`config.mk`:
```
export PLATFORM = ihp-sg13g2
export DESIGN_NAME = lane_byte_serializer
export DESIGN_NICKNAME = d
export VERILOG_FILES = /design/src/rtl/lane_tx_pkg.sv /design/src/rtl/lane_word_fifo.sv /design/src/rtl/lane_byte_serializer.sv
export SDC_FILE = /design/constraint.sdc
export NUM_CORES = 1
export LEC_CHECK = 0
export ABC_AREA = 1
export BUFFER_PORTS_ARGS = -buffer_cell sg13g2_buf_2
export CORE_ASPECT_RATIO = 0.7
export CORE_MARGIN = 25
export CORE_UTILIZATION = 46
export DETAILED_ROUTE_END_ITERATION = 16
export PLACE_DENSITY = 0.79
export SKIP_LAST_GASP = 1
export SYNTH_ARGS = -nofsm -noshare
export SYNTH_HDL_FRONTEND = slang
export SYNTH_HIERARCHICAL = 1
export SYNTH_SLANG_ARGS = --single-unit
```
`constraint.sdc`:
```
create_clock -name clk_4f -period 1.4 [get_ports clk_4f]
set_clock_uncertainty 0.1 [all_clocks]
set_input_delay 0.14 -clock clk_4f [delete_from_list [all_inputs] [get_ports clk_4f]]
set_output_delay 0.14 -clock clk_4f [all_outputs]
set_load 0.02 [all_outputs]
```
`src/rtl/lane_tx_pkg.sv`:
```
// Shared types and constants for the per-lane byte serializer.
package lane_tx_pkg;

  typedef enum logic {
    ST_IDLE,
    ST_SEND
  } state_t;

  localparam logic [7:0] IDLE_SYM_DEFAULT = 8'hBC;
  localparam int         BYTES_PER_WORD   = 4;

endpackage

```
`src/rtl/lane_word_fifo.sv`:
```
// Small synchronous word FIFO with registered pointers and an occupancy count.
module lane_word_fifo #(
  parameter int DEPTH = 4,
  parameter int WIDTH = 32,
  localparam int AW   = $clog2(DEPTH)
) (
  input  logic             clk_i,
  input  logic             reset_i,
  input  logic             push_i,
  input  logic             pop_i,
  input  logic [WIDTH-1:0] data_i,
  output logic [WIDTH-1:0] data_o,
  output logic             full_o,
  output logic             empty_o,
  output logic [AW:0]      count_o
);

  logic [WIDTH-1:0] mem_q [DEPTH];
  logic [AW-1:0]    wrPtr_q, wrPtr_d;
  logic [AW-1:0]    rdPtr_q, rdPtr_d;
  logic [AW:0]      count_q, count_d;
  logic             doPush, doPop;

  assign full_o  = (count_q == (AW+1)'(DEPTH));
  assign empty_o = (count_q == '0);
  assign count_o = count_q;
  assign data_o  = mem_q[rdPtr_q];

  // Requests are qualified here so the FIFO can never corrupt itself.
  assign doPush = push_i && !full_o;
  assign doPop  = pop_i && !empty_o;

  always_comb begin
    wrPtr_d = wrPtr_q;
    rdPtr_d = rdPtr_q;
    count_d = count_q;
    if (doPush) wrPtr_d = wrPtr_q + AW'(1);
    if (doPop)  rdPtr_d = rdPtr_q + AW'(1);
    case ({doPush, doPop})
      2'b10:   count_d = count_q + (AW+1)'(1);
      2'b01:   count_d = count_q - (AW+1)'(1);
      default: count_d = count_q;
    endcase
  end

  always_ff @(posedge clk_i) begin
    if (reset_i) begin
      wrPtr_q <= '0;
      rdPtr_q <= '0;
      count_q <= '0;
    end else begin
      wrPtr_q <= wrPtr_d;
      rdPtr_q <= rdPtr_d;
      count_q <= count_d;
    end
  end

  always_ff @(posedge clk_i) begin
    if (doPush) mem_q[wrPtr_q] <= data_i;
  end

endmodule

```
`src/rtl/lane_byte_serializer.sv`:
```
// Per-lane transmit stage: buffers striper words and emits them MSB-first,
// one byte per clock, filling with IDLE_SYM when nothing is pending.
module lane_byte_serializer
  import lane_tx_pkg::*;
#(
  parameter int         DEPTH    = 4,
  parameter logic [7:0] IDLE_SYM = IDLE_SYM_DEFAULT
) (
  input  logic        clk_4f,
  input  logic        reset,
  input  logic [31:0] data_in,
  input  logic        valid_in,
  output logic        ready_out,
  output logic [7:0]  byte_out,
  output logic        valid_out,
  output logic        k_out,
  output logic        overflow_err
);

  localparam int AW = $clog2(DEPTH);

  logic [31:0] fifoHead;
  logic        fifoFull, fifoEmpty;
  logic [AW:0] fifoCount;
  logic        pushEn, popEn;

  state_t      state_q, state_d;
  logic [31:0] sh_q, sh_d;
  logic [1:0]  idx_q, idx_d;
  logic [7:0]  byte_q, byte_d;
  logic        valid_q, valid_d;
  logic        k_q, k_d;
  logic        ovf_q, ovf_d;
  logic [7:0]  curByte;

  assign ready_out = (fifoCount != (AW+1)'(DEPTH));
  assign pushEn    = valid_in && ready_out;

  lane_word_fifo #(
    .DEPTH (DEPTH),
    .WIDTH (32)
  ) u_fifo (
    .clk_i   (clk_4f),
    .reset_i (reset),
    .push_i  (pushEn),
    .pop_i   (popEn),
    .data_i  (data_in),
    .data_o  (fifoHead),
    .full_o  (fifoFull),
    .empty_o (fifoEmpty),
    .count_o (fifoCount)
  );

  always_comb begin
    case (idx_q)
      2'd0:    curByte = sh_q[31:24];
      2'd1:    curByte = sh_q[23:16];
      2'd2:    curByte = sh_q[15:8];
      default: curByte = sh_q[7:0];
    endcase
  end

  always_comb begin
    state_d = state_q;
    sh_d    = sh_q;
    idx_d   = idx_q;
    byte_d  = IDLE_SYM;
    valid_d = 1'b0;
    k_d     = 1'b1;
    popEn   = 1'b0;
    ovf_d   = ovf_q | (valid_in & fifoFull);
    case (state_q)
      ST_IDLE: begin
        if (!fifoEmpty) begin
          popEn   = 1'b1;
          sh_d    = fifoHead;
          idx_d   = 2'd0;
          state_d = ST_SEND;
        end
      end
      ST_SEND: begin
        byte_d  = curByte;
        valid_d = 1'b1;
        k_d     = 1'b0;
        idx_d   = idx_q + 2'd1;
        // On the last byte, chain straight into the next word to avoid a gap.
        if (idx_q == 2'(BYTES_PER_WORD - 1)) begin
          idx_d = 2'd0;
          if (!fifoEmpty) begin
            popEn = 1'b1;
            sh_d  = fifoHead;
          end else begin
            state_d = ST_IDLE;
          end
        end
      end
      default: state_d = ST_IDLE;
    endcase
  end

  always_ff @(posedge clk_4f) begin
    if (reset) begin
      state_q <= ST_IDLE;
      sh_q    <= '0;
      idx_q   <= '0;
      byte_q  <= IDLE_SYM;
      valid_q <= 1'b0;
      k_q     <= 1'b1;
      ovf_q   <= 1'b0;
    end else begin
      state_q <= state_d;
      sh_q    <= sh_d;
      idx_q   <= idx_d;
      byte_q  <= byte_d;
      valid_q <= valid_d;
      k_q     <= k_d;
      ovf_q   <= ovf_d;
    end
  end

  assign byte_out     = byte_q;
  assign valid_out    = valid_q;
  assign k_out        = k_q;
  assign overflow_err = ovf_q;

endmodule

```
After elaboration in Yosys (flattened, before gate mapping)
Memory sizes are Yosys's and may differ from the RTL's. A register that Yosys moved wholly into a read port is not among the register bits. Index checks and enable logic that the tools add are counted.

Output and inout bits: 12. Flip-flop bits (word level): 53. Input port bits: 35. Bits in latches: 0. Memories kept: 1. Memory bits (read-only): 0. Memory bits (writable): 128.

Div/mod/pow operators: 0. Shift operators: 0. Bitwise gates (word level): 3. Add/sub/neg operators: 5. Mux-type cells: 19. Reduce and logical (&&, ||, !) cells: 9. Equality and inequality tests: 9. $mul: 0. Order comparisons: 0.

Memory list: u_fifo.mem_q (depth 4, bits a word 32, read ports 1, clocked after memory_dff 1, write ports 1, line lane_word_fifo.sv:18) `logic [WIDTH-1:0] mem_q [DEPTH];`.

Operators by type and width (number): 32-bit 2-to-1 mux (2); 32-bit case mux with 2 select lines (1); 8-bit case mux with 3 select lines (1); 2-bit 2-to-1 mux (4); 1-bit 2-to-1 mux (7); 2-bit by 1-bit adder with 2-bit output (second input constant) (3); 2-bit == test (second input constant) (3); 3-bit case mux with 2 select lines (1); 2-bit by 1-bit == test with 1-bit output (second input constant) (2); 1-bit case mux with 2 select lines (2); 2-bit case mux with 2 select lines (1); 3-bit by 1-bit adder with 3-bit output (second input constant) (1); 3-bit == test (second input constant) (1); 1-bit logical AND (3); 3-bit logical NOT (1); 3-bit inequality test (second input constant) (1); 3-bit by 1-bit subtractor with 3-bit output (second input constant) (1); 1-bit logical NOT (2); 2-bit logical NOT (1); 2-bit by 1-bit inequality test with 1-bit output (second input constant) (1); 2-bit inequality test (second input constant) (1); 2-bit nonzero test (1); 2-bit OR reduction (1); 1-bit bitwise AND (1); 2 further kinds (2).

Logic depth before layout (Yosys ltp)
Gate-level depths: netlist of the first run.

Depth in word-level cells: 7. Mapped depth: 12. Depth with buffers taken out: 11.

By module
Netlist of the first run, hierarchy kept.

By module, submodules not included: lane_word_fifo (cells each 688, sequential area each 6711.5 um^2, times used 1, area each 11591.0 um^2); lane_byte_serializer (cells each 310, sequential area each 2253.5 um^2, times used 1, area each 4278.2 um^2).

Least setup slack after synthesis of the first run
OpenSTA, ideal clock, no wires.

Path kind: reg-to-reg. From: register u_fifo.count_q[2] (netlist: u_fifo/count_o[2]). To: register u_fifo.count_q[0] (netlist: u_fifo/count_o[0]). Arrival time: 1.110 ns. Library setup time: 0.121 ns. Stages on the path, launching flop included: 12. Buffers on the path: 1. Path slack: 0.070 ns. Required time: 1.179 ns. Path through: dfrbpq_1 inv_1 nand2_1 inv_1 inv_1 nand2_2 buf_2 inv_1 nand2_2 xnor2_1 xnor2_1 nor2_1.

Word-level cells in the longest chain between the ends: 7. Elaborated cells on any way between the ends: 15. Those cells by class: eq/ne (4); mux (4); reduce/logical (7).

RTL lines: from (decl) (line lane_word_fifo.sv:21) `logic [AW:0] count_q, count_d;`; from (signal assigned) (line lane_word_fifo.sv:54) `count_q <= count_d;`; 3-bit logical NOT * (line lane_word_fifo.sv:25) `assign empty_o = (count_q == '0);`; named net fifoEmpty (line lane_byte_serializer.sv:23) `logic fifoFull, fifoEmpty;`; 1-bit 2-to-1 mux * (line lane_byte_serializer.sv:74, lane_byte_serializer.sv:89); 1-bit 2-to-1 mux (line lane_byte_serializer.sv:87) `if (idx_q == 2'(BYTES_PER_WORD - 1)) begin`; 1-bit case mux with 2 select lines * (line lane_byte_serializer.sv:72) `case (state_q)`; named net popEn (line lane_byte_serializer.sv:25) `logic pushEn, popEn;`; 1-bit logical AND * (line lane_word_fifo.sv:31) `assign doPop = pop_i && !empty_o;`; 2-bit by 1-bit == test with 1-bit output or 2-bit == test (tied branches) (line lane_word_fifo.sv:39) `case ({doPush, doPop})`; 3-bit case mux with 2 select lines or 2-bit nonzero test (tied branches).

The timed path passes the listed nets; every way through them passes the cells marked *. A chain may end at the register's enable or synchronous reset.

Final worst setup path of the first run
From: register u_fifo.count_q[2] (netlist: u_fifo/count_o[2]). To: memory u_fifo.mem_q[3][12].

Word-level cells in the longest chain between the ends: 5. Elaborated cells on any way between the ends: 7. Those cells by class: eq/ne (2); mux (2); reduce/logical (3).

RTL lines: 3-bit inequality test (line lane_byte_serializer.sv:36) `assign ready_out = (fifoCount != (AW+1)'(DEPTH));`; 1-bit logical AND (line lane_byte_serializer.sv:37) `assign pushEn = valid_in && ready_out;`; named net pushEn (line lane_byte_serializer.sv:25); 1-bit logical AND (line lane_word_fifo.sv:30) `assign doPush = push_i && !full_o;`; 1-bit 2-to-1 mux (line lane_word_fifo.sv:59) `if (doPush) mem_q[wrPtr_q] <= data_i;`; 1-bit 2-to-1 mux (not written as such) (line lane_word_fifo.sv:59); to (decl) (line lane_word_fifo.sv:18).

The timed path passes the listed nets, and every way through them passes these cells.

==> flow_summary.yaml, run 1 <==
outcome:
  status: "complete, but fails checks"
  violations: "fanout limit"
drt:
  metal3_length_um: 14500
  wl_per_cell_um: 22.2
  vias: 7284
  drt_iter0_markers: 325
  drt_wl_total_um: 30500
  drt-metal2-wl_um: 15200
  postRouteAntennaNets: 0
  top_layer: "Metal4"
  drc: 0
  dr_wl_metal4_um: 833
  vias_per_cell: 5.29
  first_pass_iters: 5
placed_design:
  dp_cells: 1275
  placed_area_mm2: 0.0177
  gp_congestion: 0.495
  hpwl_um: 22800
  io_buffers: 46
floorplan:
  rows: 40
  design.core.area_mm2: 0.0335
  dieWidth_um: 272
  dieArea_mm2: 0.0559
  ios: 47
  die_h_um: 205
  initial_core_util_pct: 47.4
  taps: 0
synthesis:
  synth.distinct_cells: 22
  synth_top_cells_by_count: "nand2_1 (267), dfrbpq_1 (183), o21ai_1 (135)"
  synth_top_area_cell: "dfrbpq_1"
  avgSynthCellArea_um2: 15.9
  yosysMostFrequentCell: "nand2_1"
  yosysWarnings: 4
  yosys-top-cells-area: "dfrbpq_1 (56%), nand2_1 (12%), o21ai_1 (7.7%)"
  synth_area_mm2: 0.0159
  synth_ff_type: "dfrbpq_1"
  ys_ff_latch: 183
  synthCells: 998
  seq_area_frac_synth_pct: 56.5
  yosysTopAreaCellShare_pct: 56.5
cts:
  cts_sinks: 183
  cts_tree: "done"
  clkTransAtPathRegs_ns: 0.03
  clock_latency_ns: 0.37
  cts_htree_levels: 5
  clock-root-buffer: "buf_8"
  cts_buffer_depth: 3
  cts_buffers: 49
sta:
  hold_slack_ns: 0.187
  setup_violations: 0
  slew_headroom_pct: 88.8
  period_needed_ns: 1.34
  finalCritPeriodShare_pct: 95.5
  fin_tns_setup_ns: 0
  timing_hold_violations_final: 0
  drv_fanout: 1
  drv_slew: 0
  clock.fmax_mhz: 748
  tightest_slew_ns: 0.280
hold_path:
  hold_depth: 2
  holdCritPathClass: "reg -> reg"
  min_from: "overflow_err$_SDFF_PP0_"
  holdPathEnd: "overflow_err$_SDFF_PP0_"
grt:
  antenna_found_initial: 0
  grt_overflow: 0
  grt_pass1_wl_um: 48200
  grt_pass1_vias: 7467
  grt_start_max_net_pins: 17
  grtUsageTotal_pct: 7.33
setup_path:
  critPathCaptureType: "flop"
  rr_worst_depth: 9
  arrival_ns: 1.47
  timing.rr.end: "u_fifo/mem_q[3][12]$_DFFE_PP_"
  crit_required_ns: 1.54
  critPathLaunchType: "flop"
  worstReg2RegStart: "u_fifo/count_o[2]$_SDFFE_PP0P_"
  worstPathMaxFanout: 8
  crit_cells: 9
  crit_slowest_cell: "dfrbpq_1"
  slowest_delay_ns: 0.20
  cp_top_family: "simple AND/OR/NAND/NOR gates"
  path_cells: "inv_1, nor3_2, nor2b_1, nand2_2, nor2_2, nand2_2, buf_2, buf_2, o21ai_1"
  critical_path_class: "reg -> reg"
  worst-r2r-setup-slack_ns: 0.06
  worst-path-buf-inv: 3
power_and_ir_drop:
  ir_worst_vdd_uv: 58500
  totalPowerFinal_mw: 19.6
  powerDensity_mw_per_mm2: 984
  p_leak_nw: 973
cells_and_area:
  num_antenna_cells: 0
  area_delta_synth_final_pct: 25.8
  nNetsFinal: 1405
  layout-drive-gt1-share_pct: 11.4
  stdcell_count: 1377
  design_area_mm2: 0.0200
flow_run:
  max_cap_violations: 0
worst register-to-register path, stage by stage, from the launching register on:
cell      delay, ns
dfrbpq_1       0.20
inv_1          0.05
nor3_2         0.04
nor2b_1        0.12
nand2_2        0.11
nor2_2         0.09
nand2_2        0.10
buf_2          0.14
buf_2          0.14
o21ai_1        0.11
cells in the final DEF, fill, tap and decap left out:
| cell | n |
|---|---|
| a21oi_1 | 74 |
| a21oi_2 | 1 |
| a22oi_1 | 35 |
| and3_1 | 1 |
| buf_1 | 75 |
| buf_16 | 16 |
| buf_2 | 78 |
| buf_4 | 5 |
| buf_8 | 41 |
| dfrbpq_1 | 181 |
| dfrbpq_2 | 2 |
| dlygate4sd3_1 | 34 |
| inv_1 | 110 |
| inv_2 | 1 |
| inv_4 | 1 |
| nand2_1 | 266 |
| nand2_2 | 8 |
| nand2b_1 | 19 |
| nand3_1 | 39 |
| nand4_1 | 1 |
| nor2_1 | 26 |
| nor2_2 | 3 |
| nor2b_1 | 35 |
| nor3_1 | 4 |
| nor3_2 | 1 |
| o21ai_1 | 135 |
| tiehi | 183 |
| xnor2_1 | 2 |
worst max path at each step:
stage                                         startpoint                              to  slack, ns
after detailed placement  u_fifo/count_o[1]$_SDFFE_PP0P_    u_fifo/mem_q[0][6]$_DFFE_PP_       0.03
after global placement    u_fifo/count_o[1]$_SDFFE_PP0P_   u_fifo/mem_q[1][12]$_DFFE_PP_       0.11
after global routing      u_fifo/count_o[2]$_SDFFE_PP0P_  u_fifo/count_o[1]$_SDFFE_PP0P_      -0.03
after floorplan           u_fifo/count_o[2]$_SDFFE_PP0P_  u_fifo/count_o[0]$_SDFFE_PP0P_       0.07
final                     u_fifo/count_o[2]$_SDFFE_PP0P_   u_fifo/mem_q[3][12]$_DFFE_PP_       0.06
after CTS                 u_fifo/count_o[1]$_SDFFE_PP0P_    u_fifo/mem_q[0][6]$_DFFE_PP_       0.01
power by group:
| part | internal (mW) | switching (mW) |
|---|---|---|
| clock network | 3.41 | 1.66 |
| registers | 9.68 | 0.717 |
| logic | 1.77 | 2.41 |
| total | 14.9 | 4.78 |
cell families after synthesis:
logic type	count (synthesis)	share of synthesized area, %
DFF	183	56.5
buffers and inverters	163	8.99
other	2	0.0915
AOI/OAI and AO/OA	245	14.4
xor gates and xnor gates	2	0.183
and+or+nand+nor	403	19.8
metal layers:
| layer | vias to the layer above | GRT usage (%) |
|---|---|---|
| Metal1 | 3942 | - |
| Metal2 | 3183 | 16.8 |
| Metal3 | 159 | 12.8 |
| Metal4 | 0 | 0.0775 |
| Metal5 | - | 0 |
layout make-up:
cell class / instances / area [µm²]
flip-flops and latches: 183 / 8970
fillers: 1736 / 13500
tie cells: 183 / 1330
multi-input cells: 650 / 5480
repair buffers: 200 / 2070
clock inverters: 9 / 49.0
clock buffers: 49 / 1500
inverters: 103 / 568
sequential cells by signal, summed over array words and instances, names as in the netlist, named ones only:
name and flops:
u_fifo/wrPtr_q 2, k_out 1, valid_out 1, u_fifo/rdPtr_q 2, overflow_err 1, sh_q 32
u_fifo/count_o 3, byte_out 8, u_fifo/mem_q 128, state_q 1, idx_q 2
what timing repair did:
item / CTS / global route
resized for setup: 0 / 25
hold endpoints to repair: 134 / 0
setup buffers: 0 / 10
setup endpoints to repair: 0 / 87
hold buffers: 34 / 0
metrics by stage:
stage	util (%)	worst slack, ns
global placement	52.9	0.113
global route	59.7	-0.0304
finish	59.7	0.0632
CTS	59.2	0.0146
detailed placement	52.9	0.0321
floorplan	-	0.0695
(Power assumes the default switching activity.)
==> run 2, diff against run 1 <==
--- a/config.mk
+++ b/config.mk
@@ -6,12 +6,13 @@
 export NUM_CORES = 1
 export LEC_CHECK = 0
 export ABC_AREA = 1
-export BUFFER_PORTS_ARGS = -buffer_cell sg13g2_buf_2
+export BUFFER_PORTS_ARGS = -buffer_cell sg13g2_buf_4
 export CORE_ASPECT_RATIO = 0.7
 export CORE_MARGIN = 25
 export CORE_UTILIZATION = 46
 export DETAILED_ROUTE_END_ITERATION = 16
 export PLACE_DENSITY = 0.79
+export REMOVE_ABC_BUFFERS = 1
 export SKIP_LAST_GASP = 1
 export SYNTH_ARGS = -nofsm -noshare
 export SYNTH_HDL_FRONTEND = slang
==> flow_summary.yaml, run 2 (synthesis results as in run 1) <==
grt:
  grt_pass1_wl_um: 47200
  grt_pass1_vias: 7540
  grt_start_max_net_pins: 17
  antenna_found_initial: 0
  grtUsageTotal_pct: 7.11
  grt_overflow: 0
cts:
  cts_buffers: 49
  clock-root-buffer: "buf_8"
  clkTransAtPathRegs_ns: 0.03
  cts_tree: "done"
  cts_htree_levels: 5
  clock_latency_ns: 0.37
  cts_buffer_depth: 3
  cts_sinks: 183
sta:
  slew_headroom_pct: 87.4
  rsz0062_at_grt: "yes"
  drv_slew: 0
  clock.fmax_mhz: 736
  fin_tns_setup_ns: 0
  timing_hold_violations_final: 0
  period_needed_ns: 1.36
  finalCritPeriodShare_pct: 97.1
  hold_slack_ns: 0.189
  tightest_slew_ns: 0.316
  drv_fanout: 1
  setup_violations: 0
setup_path:
  worstReg2RegStart: "u_fifo/count_o[2]$_SDFFE_PP0P_"
  crit_slowest_cell: "dfrbpq_2"
  critPathLaunch: "u_fifo/count_o[2]$_SDFFE_PP0P_"
  worstPathMaxFanout: 6
  worst-r2r-setup-slack_ns: 0.04
  arrival_ns: 1.50
  cp_common_cell: "inv_1"
  path_cells: "inv_1, nand2_1, inv_1, inv_1, nand2_2, inv_1, nand2_2, buf_1, nand2_1, nand2_1, o21ai_1, a21oi_1"
  critPathCaptureType: "flop"
  slowest_delay_ns: 0.22
  critical_path_class: "reg -> reg"
  worst-path-buf-inv: 5
  cp_top_family: "buffers and inverters"
  crit_required_ns: 1.54
  critPathLaunchType: "flop"
floorplan:
  dieArea_mm2: 0.0559
  die_h_um: 205
  initial_core_util_pct: 47.4
  taps: 0
  ios: 47
  design.core.area_mm2: 0.0335
  dieWidth_um: 272
  rows: 40
drt:
  postRouteAntennaNets: 0
  metal3_length_um: 13700
  vias: 7289
  wl_per_cell_um: 21.6
  drt-metal2-wl_um: 15400
  vias_per_cell: 5.26
  dr_wl_metal4_um: 842
  first_pass_iters: 4
  drt_wl_total_um: 29900
  drt_iter0_markers: 401
  drc: 0
placed_design:
  gp_congestion: 0.492
  io_buffers: 46
  hpwl_um: 22100
  placed_area_mm2: 0.0180
  dp_cells: 1280
cells_and_area:
  num_antenna_cells: 0
  area_delta_synth_final_pct: 27.9
  final_cell_mix: "nand2_1 (267), tiehi (183), dfrbpq_1 (180), o21ai_1 (135), inv_1 (112)"
  nFillCells: 1729
  regMostFlops: "u_fifo/mem_q"
  layout-drive-gt1-share_pct: 10.9
  nNetsFinal: 1415
  multi_input_area_mm2: 0.00546
  final_common_cell: "nand2_1"
  largest_reg_flops: 128
  design_area_mm2: 0.0203
  seq_area_mm2: 0.00897
  stdcell_count: 1387
power_and_ir_drop:
  totalPowerFinal_mw: 19.7
  p_leak_nw: 956
  ir_worst_vdd_uv: 27600
  powerDensity_mw_per_mm2: 971
hold_path:
  min_from: "u_fifo/mem_q[2][8]$_DFFE_PP_"
  holdCritPathClass: "reg -> reg"
outcome:
  violations: "fanout limit"
  status: "complete, but fails checks"
flow_run:
  max_cap_violations: 0
-- run 2: timing repair --
action                     4_1_cts  5_1_grt
resized for setup                1       15
pin swaps                        1        5
hold endpoints to repair       138        0
setup buffers                    2       13
hold buffers                    35        0
setup endpoints to repair       27      138
-- run 2: final cells by class --
| cell class | count | share of cell area, % |
|---|---|---|
| Clock buffer | 49 | 7.41 |
| Clock inverter | 9 | 0.241 |
| Inverter | 103 | 2.76 |
| Multi-Input combinational cell | 650 | 26.9 |
| Sequential cell | 183 | 44.2 |
| Tie cell | 183 | 6.54 |
| Timing Repair Buffer | 210 | 11.9 |
-- run 2: worst paths after layout --
kind,end,cells past startpoint
worst max-delay path,u_fifo/count_o[1]$_SDFFE_PP0P_,12
worst min-delay path,u_fifo/mem_q[2][8]$_DFFE_PP_,2
worst max register to register,u_fifo/count_o[1]$_SDFFE_PP0P_,12
worst min register to register,u_fifo/mem_q[2][8]$_DFFE_PP_,2
-- run 2: stage by stage --
step                      worst slack [ns]  utilization, %
after floorplan                     -0.900               -
after global placement              0.0605            53.9
after detailed placement           -0.0290            53.9
after CTS                          0.00630            60.3
after global routing               -0.0675            60.7
final                               0.0408            60.7
-- run 2: where the power goes --
group	internal [mW]	total, mW	switching, mW
Combinational	1.88	4.29	2.41
Sequential	9.68	10.4	0.673
Clock	3.41	5.06	1.65
Total	15.0	19.7	4.73
-- run 2: tightest hold or removal path, stage by stage, from the launching register on --
cell,delay (ns)
dfrbpq_1,0.18
nand2_1,0.04
o21ai_1,0.04
-- run 2: routing by layer --
layer   GRT usage [%]  part of all wire, %  up-vias
Metal5              0                    0        -
Metal1              -                    -     3962
Metal3           12.2                   46      135
Metal2           16.6                   52     3192
Metal4         0.0930                  2.8        0
